--- src/rtl/ccr_unit.sv ---
// Condition-code register for the execute stage.
// Holds the Z/N/C flags, applies ALU flag updates and SETC/CLRC, and
// resolves JZ/JN/JC. A taken jump clears the flag it tested.
// A small shadow stack saves the flags on interrupt entry and restores
// them on RTI. stack_err is sticky until reset.
module ccr_unit #(
  parameter int DEPTH = 4,
  parameter int PTR_W = 2
) (
  input  logic             clk,
  input  logic             rst_n,
  input  logic [4:0]       alu_op,
  input  logic             op_valid,
  input  logic [2:0]       alu_flags,
  input  logic [2:0]       alu_flags_mask,
  input  logic             stall,
  input  logic             flush,
  input  logic             int_save,
  input  logic             rti_restore,
  output logic [2:0]       ccr,
  output logic             jump_taken,
  output logic [PTR_W:0]   depth,
  output logic             stack_err
);

  localparam logic [4:0]     OP_SETC   = 5'd1;
  localparam logic [4:0]     OP_CLRC   = 5'd2;
  localparam logic [4:0]     OP_JZ     = 5'd20;
  localparam logic [4:0]     OP_JN     = 5'd21;
  localparam logic [4:0]     OP_JC     = 5'd22;
  localparam logic [PTR_W:0] DEPTH_MAX = (PTR_W+1)'(DEPTH);

  logic [2:0]       ccr_r;
  logic [2:0]       ex_ccr_s;
  logic [2:0]       ccr_nxt_s;
  logic [PTR_W:0]   depth_r;
  logic [PTR_W:0]   depth_nxt_s;
  logic             err_r;
  logic             err_nxt_s;
  logic             push_s;
  logic             live_s;
  logic             jt_s;
  logic [PTR_W-1:0] push_idx_s;
  logic [PTR_W-1:0] pop_idx_s;
  logic [2:0]       stack_r [DEPTH];

  // A jump is taken when the EX op is live and the flag it tests is set.
  always_comb begin
    live_s = op_valid & ~flush & ~stall;
    jt_s   = 1'b0;
    case (alu_op)
      OP_JZ:   jt_s = live_s & ccr_r[0];
      OP_JN:   jt_s = live_s & ccr_r[1];
      OP_JC:   jt_s = live_s & ccr_r[2];
      default: jt_s = 1'b0;
    endcase
  end

  // Compute the flags that result from the EX op alone, before any stack effect.
  always_comb begin
    ex_ccr_s = ccr_r;
    if (!op_valid || flush) begin
      ex_ccr_s = ccr_r;
    end else begin
      case (alu_op)
        OP_SETC: ex_ccr_s[2] = 1'b1;
        OP_CLRC: ex_ccr_s[2] = 1'b0;
        // A taken jump clears the tested flag. A not-taken jump found the
        // flag already 0, so forcing it to 0 leaves the flags unchanged.
        OP_JZ:   ex_ccr_s[0] = 1'b0;
        OP_JN:   ex_ccr_s[1] = 1'b0;
        OP_JC:   ex_ccr_s[2] = 1'b0;
        default: ex_ccr_s = (ccr_r & ~alu_flags_mask) | (alu_flags & alu_flags_mask);
      endcase
    end
  end

  // Resolve stall, save and restore priority into the next flag and stack state.
  always_comb begin
    ccr_nxt_s   = ccr_r;
    depth_nxt_s = depth_r;
    err_nxt_s   = err_r;
    push_s      = 1'b0;
    push_idx_s  = depth_r[PTR_W-1:0];
    pop_idx_s   = depth_r[PTR_W-1:0] - PTR_W'(1);
    if (stall) begin
      ccr_nxt_s = ccr_r;
    end else if (int_save && rti_restore) begin
      err_nxt_s = 1'b1;
    end else if (rti_restore) begin
      if (depth_r != (PTR_W+1)'(0)) begin
        ccr_nxt_s   = stack_r[pop_idx_s];
        depth_nxt_s = depth_r - (PTR_W+1)'(1);
      end else begin
        err_nxt_s = 1'b1;
      end
    end else if (int_save) begin
      if (depth_r < DEPTH_MAX) begin
        push_s      = 1'b1;
        depth_nxt_s = depth_r + (PTR_W+1)'(1);
      end else begin
        err_nxt_s = 1'b1;
      end
      // The ISR always starts with clean flags, even when the push fails.
      ccr_nxt_s = 3'b000;
    end else begin
      ccr_nxt_s = ex_ccr_s;
    end
  end

  // Register the flags, the stack depth and the sticky error flag.
  always_ff @(posedge clk or negedge rst_n) begin
    if (!rst_n) begin
      ccr_r   <= 3'b000;
      depth_r <= (PTR_W+1)'(0);
      err_r   <= 1'b0;
    end else begin
      ccr_r   <= ccr_nxt_s;
      depth_r <= depth_nxt_s;
      err_r   <= err_nxt_s;
    end
  end

  // On a push, write the shadow stack with the flags of the instruction completing this cycle.
  always_ff @(posedge clk or negedge rst_n) begin
    if (!rst_n) begin
      for (int i = 0; i < DEPTH; i++) begin
        stack_r[i] <= 3'b000;
      end
    end else if (push_s) begin
      stack_r[push_idx_s] <= ex_ccr_s;
    end
  end

  assign ccr        = ccr_r;
  assign jump_taken = jt_s;
  assign depth      = depth_r;
  assign stack_err  = err_r;

endmodule

--- config.mk ---
export PLATFORM = asap7
export DESIGN_NAME = ccr_unit
export DESIGN_NICKNAME = d
export VERILOG_FILES = /design/src/rtl/ccr_unit.sv
export SDC_FILE = /design/constraint.sdc
export NUM_CORES = 1
export LEC_CHECK = 0
export BUFFER_PORTS_ARGS = -buffer_cell BUFx2_ASAP7_75t_R
export CORE_ASPECT_RATIO = 1.4
export CORE_MARGIN = 1
export CORE_UTILIZATION = 58
export CORNER = TC
export CTS_BUF_LIST = BUFx4_ASAP7_75t_R BUFx8_ASAP7_75t_R
export DETAILED_ROUTE_END_ITERATION = 10
export PLACE_DENSITY = 0.83
export RECOVER_POWER = 100
export SLEW_MARGIN = 5
export SYNTH_ARGS = -nofsm -noshare
export SYNTH_HDL_FRONTEND = slang
export SYNTH_SLANG_ARGS = --single-unit
--- constraint.sdc ---
# times in ps, capacitances in fF
create_clock -name clk -period 264 [get_ports clk]
set_input_delay 0 -clock clk [delete_from_list [all_inputs] [get_ports clk]]
set_output_delay 0 -clock clk [all_outputs]
set_load 1 [all_outputs]
==> results.toml, run 1 <==
[status]
status = "finished, final reports clean"

[floorplan]
ioPinCount = 26
core_um2 = 32.8
dieArea_um2 = 61.7
rows = 25
fp.dieW_um = 6.93
start_util = 0.602
die_h_um = 8.90

[global_routing]
grt_max_degree = 20
overflow = 0
grt_pass1_vias = 1449
grt_pass1_wl_um = 675
grt_use_total = 0.0852

[logic_synthesis]
synth_cell_type_count = 32
synth_area_leaders = "DFFASRHQNx1, NAND2x1, OA21x2"
yosys.area.top_type = "DFFASRHQNx1"
syn_avg_cell_area_um2 = 0.132
synth_area_um2 = 19.7
synthCells = 149
ys_ff_latch = 19
synth_comb_area_leader = "compound AO/OA/AOI/OAI gates"
yosysTopAreaCellShare = 0.365
synthXorXnorAreaFrac = 0.0170
synthAdderAreaFrac = 0
yosysWarnings = 1
seq_area_frac_synth = 0.365
synth_compound_area_frac = 0.287
synth-simple-area-share = 0.222

[clock_network]
cts-resized-gates = 0
clock_sinks = 19
cts_buffers = 3
cts_tree = "done"
cts.htree.levels = 1
cts_buffer_depth = 2
cts_setup_buffers = 0
clock_latency_ps = 51
cts_hold_buffers = 4
path_clk_slew_ps = 21
clock-root-buffer = "BUFx4"

[worst_setup_path]
reg2reg_to = "stack_r[11]"
start_kind = "flip-flop"
end_kind = "output pin"
rr_worst_depth = 4
crit_chain = "BUFx2, OA21x2, OR5x1, AOI21x1, BUFx2"
crit_arrival_ps = 253
critical_path_class = "reg -> out"
r2r_start = "depth[1]"
max_stage_delay_ps = 63
crit_top_cell = "BUFx2"
cp_slowest_cell = "DFFASRHQNx1"
required_ps = 264
crit_path_max_fanout = 4
r2r_slack_ps = 12

[detailed_routing]
via_count = 1471
dr.pass1.iters = 3
vias_per_cell = 6.08
drt_wl_total_um = 401
drc = 0
final_antenna_net_count = 0
drt_iter0_markers = 17
wire_per_inst_um = 1.66

[sta]
relSlewSlack = 0.740
tightest_slew_ps = 83.2
drv_slew = 0
fin_skew_ps = 2.61
finalHoldViolations = 0
setup_viol = 0
fmax_mhz = 3960
rsz0062_at_grt = "false"
worst_slack_ps = 11.4
period_share = 0.957
fin_crit_ps = 253
finalSetupTns_ps = 0

[power]
leakagePower_nw = 16.7
ir_worst_vdd_v = 0.00604
pwr_density_cell_mw_per_mm2 = 16100
total_power_mw = 0.378

[placed_design]
gp_congestion = 0.510
port_buffers = 25
hpwlAfterDp_um = 314
dpl_worst_slack_ps = 16.5

[hold_path]
hold_class = "in -> async"

[job]
maxCapViolCount = 0

[finish]
insertedDiodeCount = 0
nets = 211
fillers = 173
areaGrowthSynthToFinish_pct = 19.3
drive_gt1_frac = 0.401
placed cells by master (no fill, tap or decap), drive strengths merged, types with 4 or more instances in the layout:
| cell | instances |
|---|---|
| NAND2 | 24 |
| OR4 | 4 |
| OA211 | 11 |
| DFFASRHQN | 19 |
| AO21 | 7 |
| OA21 | 16 |
| TIEHI | 19 |
| BUF | 36 |
| OR3 | 5 |
| OR5 | 6 |
| INV | 20 |
worst max-delay path by stage:
stage	start	endpoint	cells after the start
after floorplan	depth[1]	stack_r[0]	6
after global placement	depth[1]	ccr[2]	5
after detailed placement	depth[1]	ccr[2]	5
after CTS	depth[1]	stack_r[11]	4
after global routing	depth[1]	stack_r[9]	4
final	ccr[2]	jump_taken	5
cell type report:
| cell class | count | area [um^2] | area share |
|---|---|---|---|
| clock buffers | 4 | 0.408 | 0.0173 |
| inverters | 20 | 0.904 | 0.0384 |
| multi-input cells | 98 | 10.4 | 0.441 |
| flip-flops and latches | 19 | 7.20 | 0.306 |
| well taps | 50 | 1.46 | 0.0619 |
| tie cells | 19 | 0.831 | 0.0353 |
| repair buffers | 32 | 2.36 | 0.100 |
cells by family (layout without fill, tap and decap cells):
family | count (synthesis) | in the layout
AO/OA/AOI/OAI | 49 | 49
AND/OR/NAND/NOR | 47 | 47
buffers and inverters | 31 | 56
flip-flops | 19 | 19
XOR/XNOR | 2 | 2
other | 1 | 19
state kept, by name, summed over array words and instances (netlist names):
| signal | flops |
|---|---|
| stack_r | 12 |
| ccr | 3 |
| stack_err | 1 |
| depth | 3 |
routing by layer:
metal / wire (um) / global-route usage
M7: 0 / 0
M6: 0 / 0
M5: 8 / 0.0214
M4: 31 / 0.0193
M3: 231 / 0.201
M2: 129 / 0.165
worst max-delay path, delay by kind of cell (launching register included):
kind | cells | cell delay (ps)
compound gates | 2 | 40
flops | 1 | 63
simple gates | 1 | 48
buf+inv | 2 | 50
cell usage after synthesis, drive strengths merged:
cell type / number
OA211: 11
INV: 20
AO21: 7
OR4: 4
NOR2: 1
AND2: 2
OAI21: 2
OA21: 16
AOI21: 3
TIEHI: 1
OA22: 3
NAND2: 24
XNOR2: 2
OR5: 6
OR2: 3
OR3: 5
BUF: 11
AND3: 2
OAI22: 2
DFFASRHQN: 19
AO221: 3
AOI211: 2
stage by stage:
| stage | hold slack [ps] | std cells | util | area (um^2) |
|---|---|---|---|---|
| 2_1_floorplan | -21.2 | 167 | - | 20.5 |
| 3_3_place_gp | 13.9 | 234 | 0.697 | 22.9 |
| 3_5_place_dp | 13.4 | 234 | 0.697 | 22.9 |
| 4_1_cts | 1.84 | 242 | 0.718 | 23.6 |
| 5_1_grt | 3.78 | 242 | 0.718 | 23.5 |
| 6_report | 1.59 | 242 | 0.718 | 23.5 |
power by group:
| part | total (mW) | internal [mW] | switching [mW] |
|---|---|---|---|
| clock network | 0.0523 | 0.0273 | 0.0250 |
| logic | 0.172 | 0.0910 | 0.0809 |
| registers | 0.154 | 0.122 | 0.0321 |
No activity file was read; power rests on OpenSTA's default activity.
==> inputs of run 2 (changes only) <==
ABC_AREA = 1   (was not set)
==> run 2 against run 1 <==
Die area up 3.8%. Non-clock buffer count grew 5. Combinational power is 34% higher. Flip-flop and latch count unchanged. Critical path depth increased by 3. Sequential share of layout area fell by 2.6 points. Highest routed layer unchanged.
==> results.toml, run 2 <==
[status]
status = "finished, final reports clean"

[detailed_routing]
drc = 0
drt_wl_total_um = 398
dr.pass1.iters = 2
via_count = 1516
final_antenna_net_count = 0
wire_per_inst_um = 1.54
vias_per_cell = 5.88
drt_iter0_markers = 25

[clock_network]
cts_buffers = 3
cts_setup_buffers = 0
cts_buffer_depth = 2
clock-root-buffer = "BUFx4"
path_clk_slew_ps = 22
clock_latency_ps = 52
cts_tree = "done"
cts.htree.levels = 1
clock_sinks = 19

[floorplan]
ioPinCount = 26
rows = 25
dieArea_um2 = 64.0
die_h_um = 9.08
fp.dieW_um = 7.05
start_util = 0.612
core_um2 = 33.9

[logic_synthesis]
synth_area_leaders = "DFFASRHQNx1, OAI21x1, NOR2x1"
synth_cell_type_count = 24
synthArstFlopShare = 1.00
yosysWarnings = 1
yosys.area.top_type = "DFFASRHQNx1"
synth_area_um2 = 20.7
yosysMostFrequentCell = "OAI21x1"
yosys-top-cells-count = "OAI21x1, NOR2x1, DFFASRHQNx1"
syn_avg_cell_area_um2 = 0.137
synthCells = 151
yosysTopAreaCellShare = 0.347
seq_area_frac_synth = 0.347
ys.flop_type = "DFFASRHQNx1"
ys_ff_latch = 19

[power]
leakagePower_nw = 16.4
pwr_density_cell_mw_per_mm2 = 18700
ir_worst_vdd_v = 0.00877

[worst_setup_path]
crit_top_cell = "NOR2x1"
cp_num_cells = 8
end_kind = "flip-flop"
crit_chain = "NAND2x2, NOR2x1, NAND2x1, AND2x4, INVx1, NOR2x1, AOI21x1, BUFx2"
crit_arrival_ps = 290
worst-path-buf-inv = 2
required_ps = 302
start_kind = "flip-flop"
critical_path_class = "reg -> reg"
crit_path_max_fanout = 5
rr_worst_depth = 8
critPathTopFamily = "simple AND/OR/NAND/NOR gates"
cp_slowest_cell = "DFFASRHQNx1"
max_stage_delay_ps = 87

[global_routing]
grt_use_total = 0.0828
use_m4 = 0.0130
grt_pass1_wl_um = 673
grt_max_degree = 20
use_m2 = 0.145
grt_pass1_vias = 1550
busiest_layer = "M3"
overflow = 0
m3_usage = 0.216

[finish]
final_cell_mix = "BUFx2, OAI21x1, NOR2x1"
largest_register_ff_count = 12
areaGrowthSynthToFinish_pct = 24.1
drive_gt1_frac = 0.293
mostFrequentLayoutCell = "BUFx2"
regMostFlops = "stack_r"
finalNonFillerCells = 258
insertedDiodeCount = 0
nets = 227

[sta]
fin_crit_ps = 253
period_share = 0.957
fin_skew_ps = 3.50
worst_slack_ps = 11.3
relSlewSlack = 0.741
rsz0062_at_grt = "false"
fmax_mhz = 3960
setup_viol = 0
finalSetupTns_ps = 0
drv_slew = 0
tightest_slew_ps = 82.9
finalHoldViolations = 0
holdWs_ps = 1.25

[placed_design]
gp_congestion = 0.511
dpl_worst_slack_ps = 13.5
hpwlAfterDp_um = 341
dpl.cell_count = 244
port_buffers = 25

[hold_path]
hold_class = "in -> async"

[job]
maxCapViolCount = 0
==> run 2: cell count changes after synthesis, sizes merged, moves of 6 or more <==
| cell | change |
|---|---|
| BUF | -9 |
| OAI21 | +28 |
| AO21 | -6 |
| OR5 | -6 |
| NAND2 | -11 |
| AOI21 | +9 |
| NOR2 | +22 |
| OA21 | -10 |
| OA211 | -11 |
==> run 2: final cells by class <==
cell class,count,area [um^2]
Clock buffer,4,0.408
Fill cell,167,8.15
Inverter,20,0.889
Multi-Input combinational cell,109,12.2
Sequential cell,19,7.20
Tap cell,50,1.46
Tie cell,19,0.831
Timing Repair Buffer,37,2.71
==> run 2: kinds of logic after synthesis <==
group,share of synthesized area
compound gates,0.328
xor+xnor,0.0316
buf+inv,0.0548
flops,0.347
other cells,0.00211
simple gates,0.236
==> run 2: layer usage <==
layer,routed length [um],share of wire
M7,0,0
M6,0,0
M5,10,0.025
M4,23,0.058
M3,245,0.62
M2,119,0.30
==> run 2: path summary, 6_finish.rpt <==
check                          start          to  slack [ps]
min in group clk               stall    depth[2]           7
hold / removal                 rst_n    depth[1]           1
max in group asynchronous      rst_n  stack_r[5]         238
setup reg to reg            depth[0]      ccr[0]          11
setup / recovery            depth[0]      ccr[0]          11
hold reg to reg            stack_err   stack_err          56
==> run 2: report_power, final <==
part / switching (mW) / leakage [nW] / total (mW) / internal, mW
clock: 0.0258 / 0.477 / 0.0531 / 0.0273
sequential: 0.0515 / 3.47 / 0.198 / 0.146
combinational: 0.132 / 12.4 / 0.230 / 0.0978
==> run 2: repair_timing <==
item	in CTS	in global routing
gates resized for setup	0	0
hold buffers	10	0
endpoints found under the hold margin	24	0
==> run 2: per-stage QoR <==
stage | cell area (um^2) | power, mW | util
detailed placement | 24.8 | 0.430 | 0.731
global route | 25.7 | 0.496 | 0.760
global placement | 24.8 | 0.422 | 0.731
CTS | 25.9 | 0.486 | 0.764
floorplan | 21.5 | 0.378 | -
finish | 25.7 | 0.480 | 0.760
==> run 2: worst reg2reg max path, delay by kind of cell, from the launching register on <==
family / cells / stage delay [ps]
simple gates: 5 / 98
buf+inv: 2 / 40
compound gates: 1 / 13
flops: 1 / 87
==> inputs of run 3 (changes only) <==
==> constraint.sdc (replaced) <==
# times in ps, capacitances in fF
create_clock -name clk -period 264 [get_ports clk]
set_input_delay 13.2 -clock clk [delete_from_list [all_inputs] [get_ports clk]]
set_output_delay 13.2 -clock clk [all_outputs]
set_load 1 [all_outputs]
==> run 3 against run 2 <==
Final cell count is 2.3% lower. Total power fell by 0.77%. Critical path type is now reg -> out. Global-route usage shrank 0.092 points. Combinational power shrank 2%. Fmax about the same. Sequential power about the same. Sequential share of layout area grew 0.48 points. Flip-flop and latch count is the same. Die area unchanged.
==> results.toml, run 3 (synthesis results as in run 2) <==
[finish]
finalNonFillerCells = 252
nets = 221
largest_register_ff_count = 12
insertedDiodeCount = 0
areaGrowthSynthToFinish_pct = 22.0
final_cell_mix = "OAI21x1, BUFx2, NOR2x1"
fin_util = 0.747
final_area_um2 = 25.3
drive_gt1_frac = 0.272
regMostFlops = "stack_r"

[global_routing]
grt_pass1_wl_um = 662
overflow = 0
grt_pass1_vias = 1524
grt_max_degree = 20
grt_use_total = 0.0819

[worst_setup_path]
crit_path_max_fanout = 3
crit_top_cell = "OA21x2"
crit_arrival_ps = 239
critical_path_class = "reg -> out"
crit_chain = "INVx1, AND3x1, OA21x2, OA21x2, BUFx2"
cp_slowest_cell = "DFFASRHQNx1"
reg2reg_to = "depth[0]"
start_kind = "flip-flop"
r2r_start = "depth[0]"
rr_worst_depth = 6
max_stage_delay_ps = 74
required_ps = 251
cp-startpoint = "ccr[2]"
r2r_slack_ps = 14
end_kind = "output pin"
crit_end = "jump_taken"

[placed_design]
port_buffers = 25
dpl_worst_slack_ps = 13.5
dpl.cell_count = 244
gp_congestion = 0.511
post_dp_cell_area_um2 = 24.8
hpwlAfterDp_um = 341

[status]
status = "finished, final reports clean"

[clock_network]
cts_hold_buffers = 4
path_clk_slew_ps = 23
cts_buffers = 3
clock-root-buffer = "BUFx4"
clock_latency_ps = 52
cts_buffer_depth = 2
cts-resized-gates = 0
cts_setup_buffers = 0
cts_tree = "done"
cts.htree.levels = 1
clock_sinks = 19

[detailed_routing]
drt_iter0_markers = 29
highest_layer = "M5"
routed-wl-m3_um = 238
vias_per_cell = 5.92
wire_per_inst_um = 1.56
drt_wl_total_um = 394
via_count = 1491
final_antenna_net_count = 0
m2_length_um = 118
drc = 0
dr.pass1.iters = 3
wl_m4_um = 21

[sta]
fin_skew_ps = 3.49
drv_slew = 0
relSlewSlack = 0.746
period_share = 0.957
setup_viol = 0
fmax_mhz = 3960
rsz0062_at_grt = "false"
worst_slack_ps = 11.4
fin_crit_ps = 253
holdWs_ps = 2.84
finalSetupTns_ps = 0
tightest_slew_ps = 81.3
finalHoldViolations = 0

[floorplan]
rows = 25
fp.dieW_um = 7.05
dieArea_um2 = 64.0
die_h_um = 9.08
core_um2 = 33.9
ioPinCount = 26
start_util = 0.612

[hold_path]
hold_class = "in -> reg"

[job]
maxCapViolCount = 0

[power]
ir_worst_vdd_v = 0.00878
leakagePower_nw = 15.9
total_power_mw = 0.477
pwr_density_cell_mw_per_mm2 = 18800
run 3: cell count changes in the layout (fill, tap and decap cells not counted):
cell / change
BUFx2: -6
run 3: power by group:
| group | internal, mW | switching (mW) | total [mW] |
|---|---|---|---|
| combinational | 0.0946 | 0.131 | 0.225 |
| sequential | 0.146 | 0.0520 | 0.198 |
| clock | 0.0273 | 0.0262 | 0.0535 |
| total | 0.268 | 0.209 | 0.477 |
run 3: how the worst min path moves through the flow:
| stage | startpoint | to | slack (ps) | cells past startpoint |
|---|---|---|---|---|
| final | stall | stack_err | 3 | 4 |
| after floorplan | rst_n | ccr[0] | -8 | 0 |
| after detailed placement | rst_n | depth[1] | 27 | 1 |
| after global routing | int_save | ccr[0] | 5 | 4 |
| after CTS | int_save | ccr[0] | 3 | 4 |
| after global placement | rst_n | depth[0] | 27 | 1 |
run 3: final cells by class:
type                            instances  area, um^2
Sequential cell                        19        7.20
Timing Repair Buffer                   31        2.27
Fill cell                             169        8.59
Multi-Input combinational cell        109        12.2
Clock buffer                            4       0.408
Tap cell                               50        1.46
Tie cell                               19       0.831
Inverter                               20       0.889
run 3: routing by layer:
metal / vias to the layer above / global-route usage
M1: 584 / -
M2: 821 / 0.140
M3: 69 / 0.214
M4: 17 / 0.0130
M5: 0 / 0.0208
M6: 0 / 0
M7: - / 0
run 3: worst max-delay path: cells and delay by family, from the launching register on:
| kind | cells | cell delay (ps) |
|---|---|---|
| compound gates | 2 | 42 |
| buf+inv | 2 | 44 |
| flops | 1 | 74 |
| simple gates | 1 | 29 |
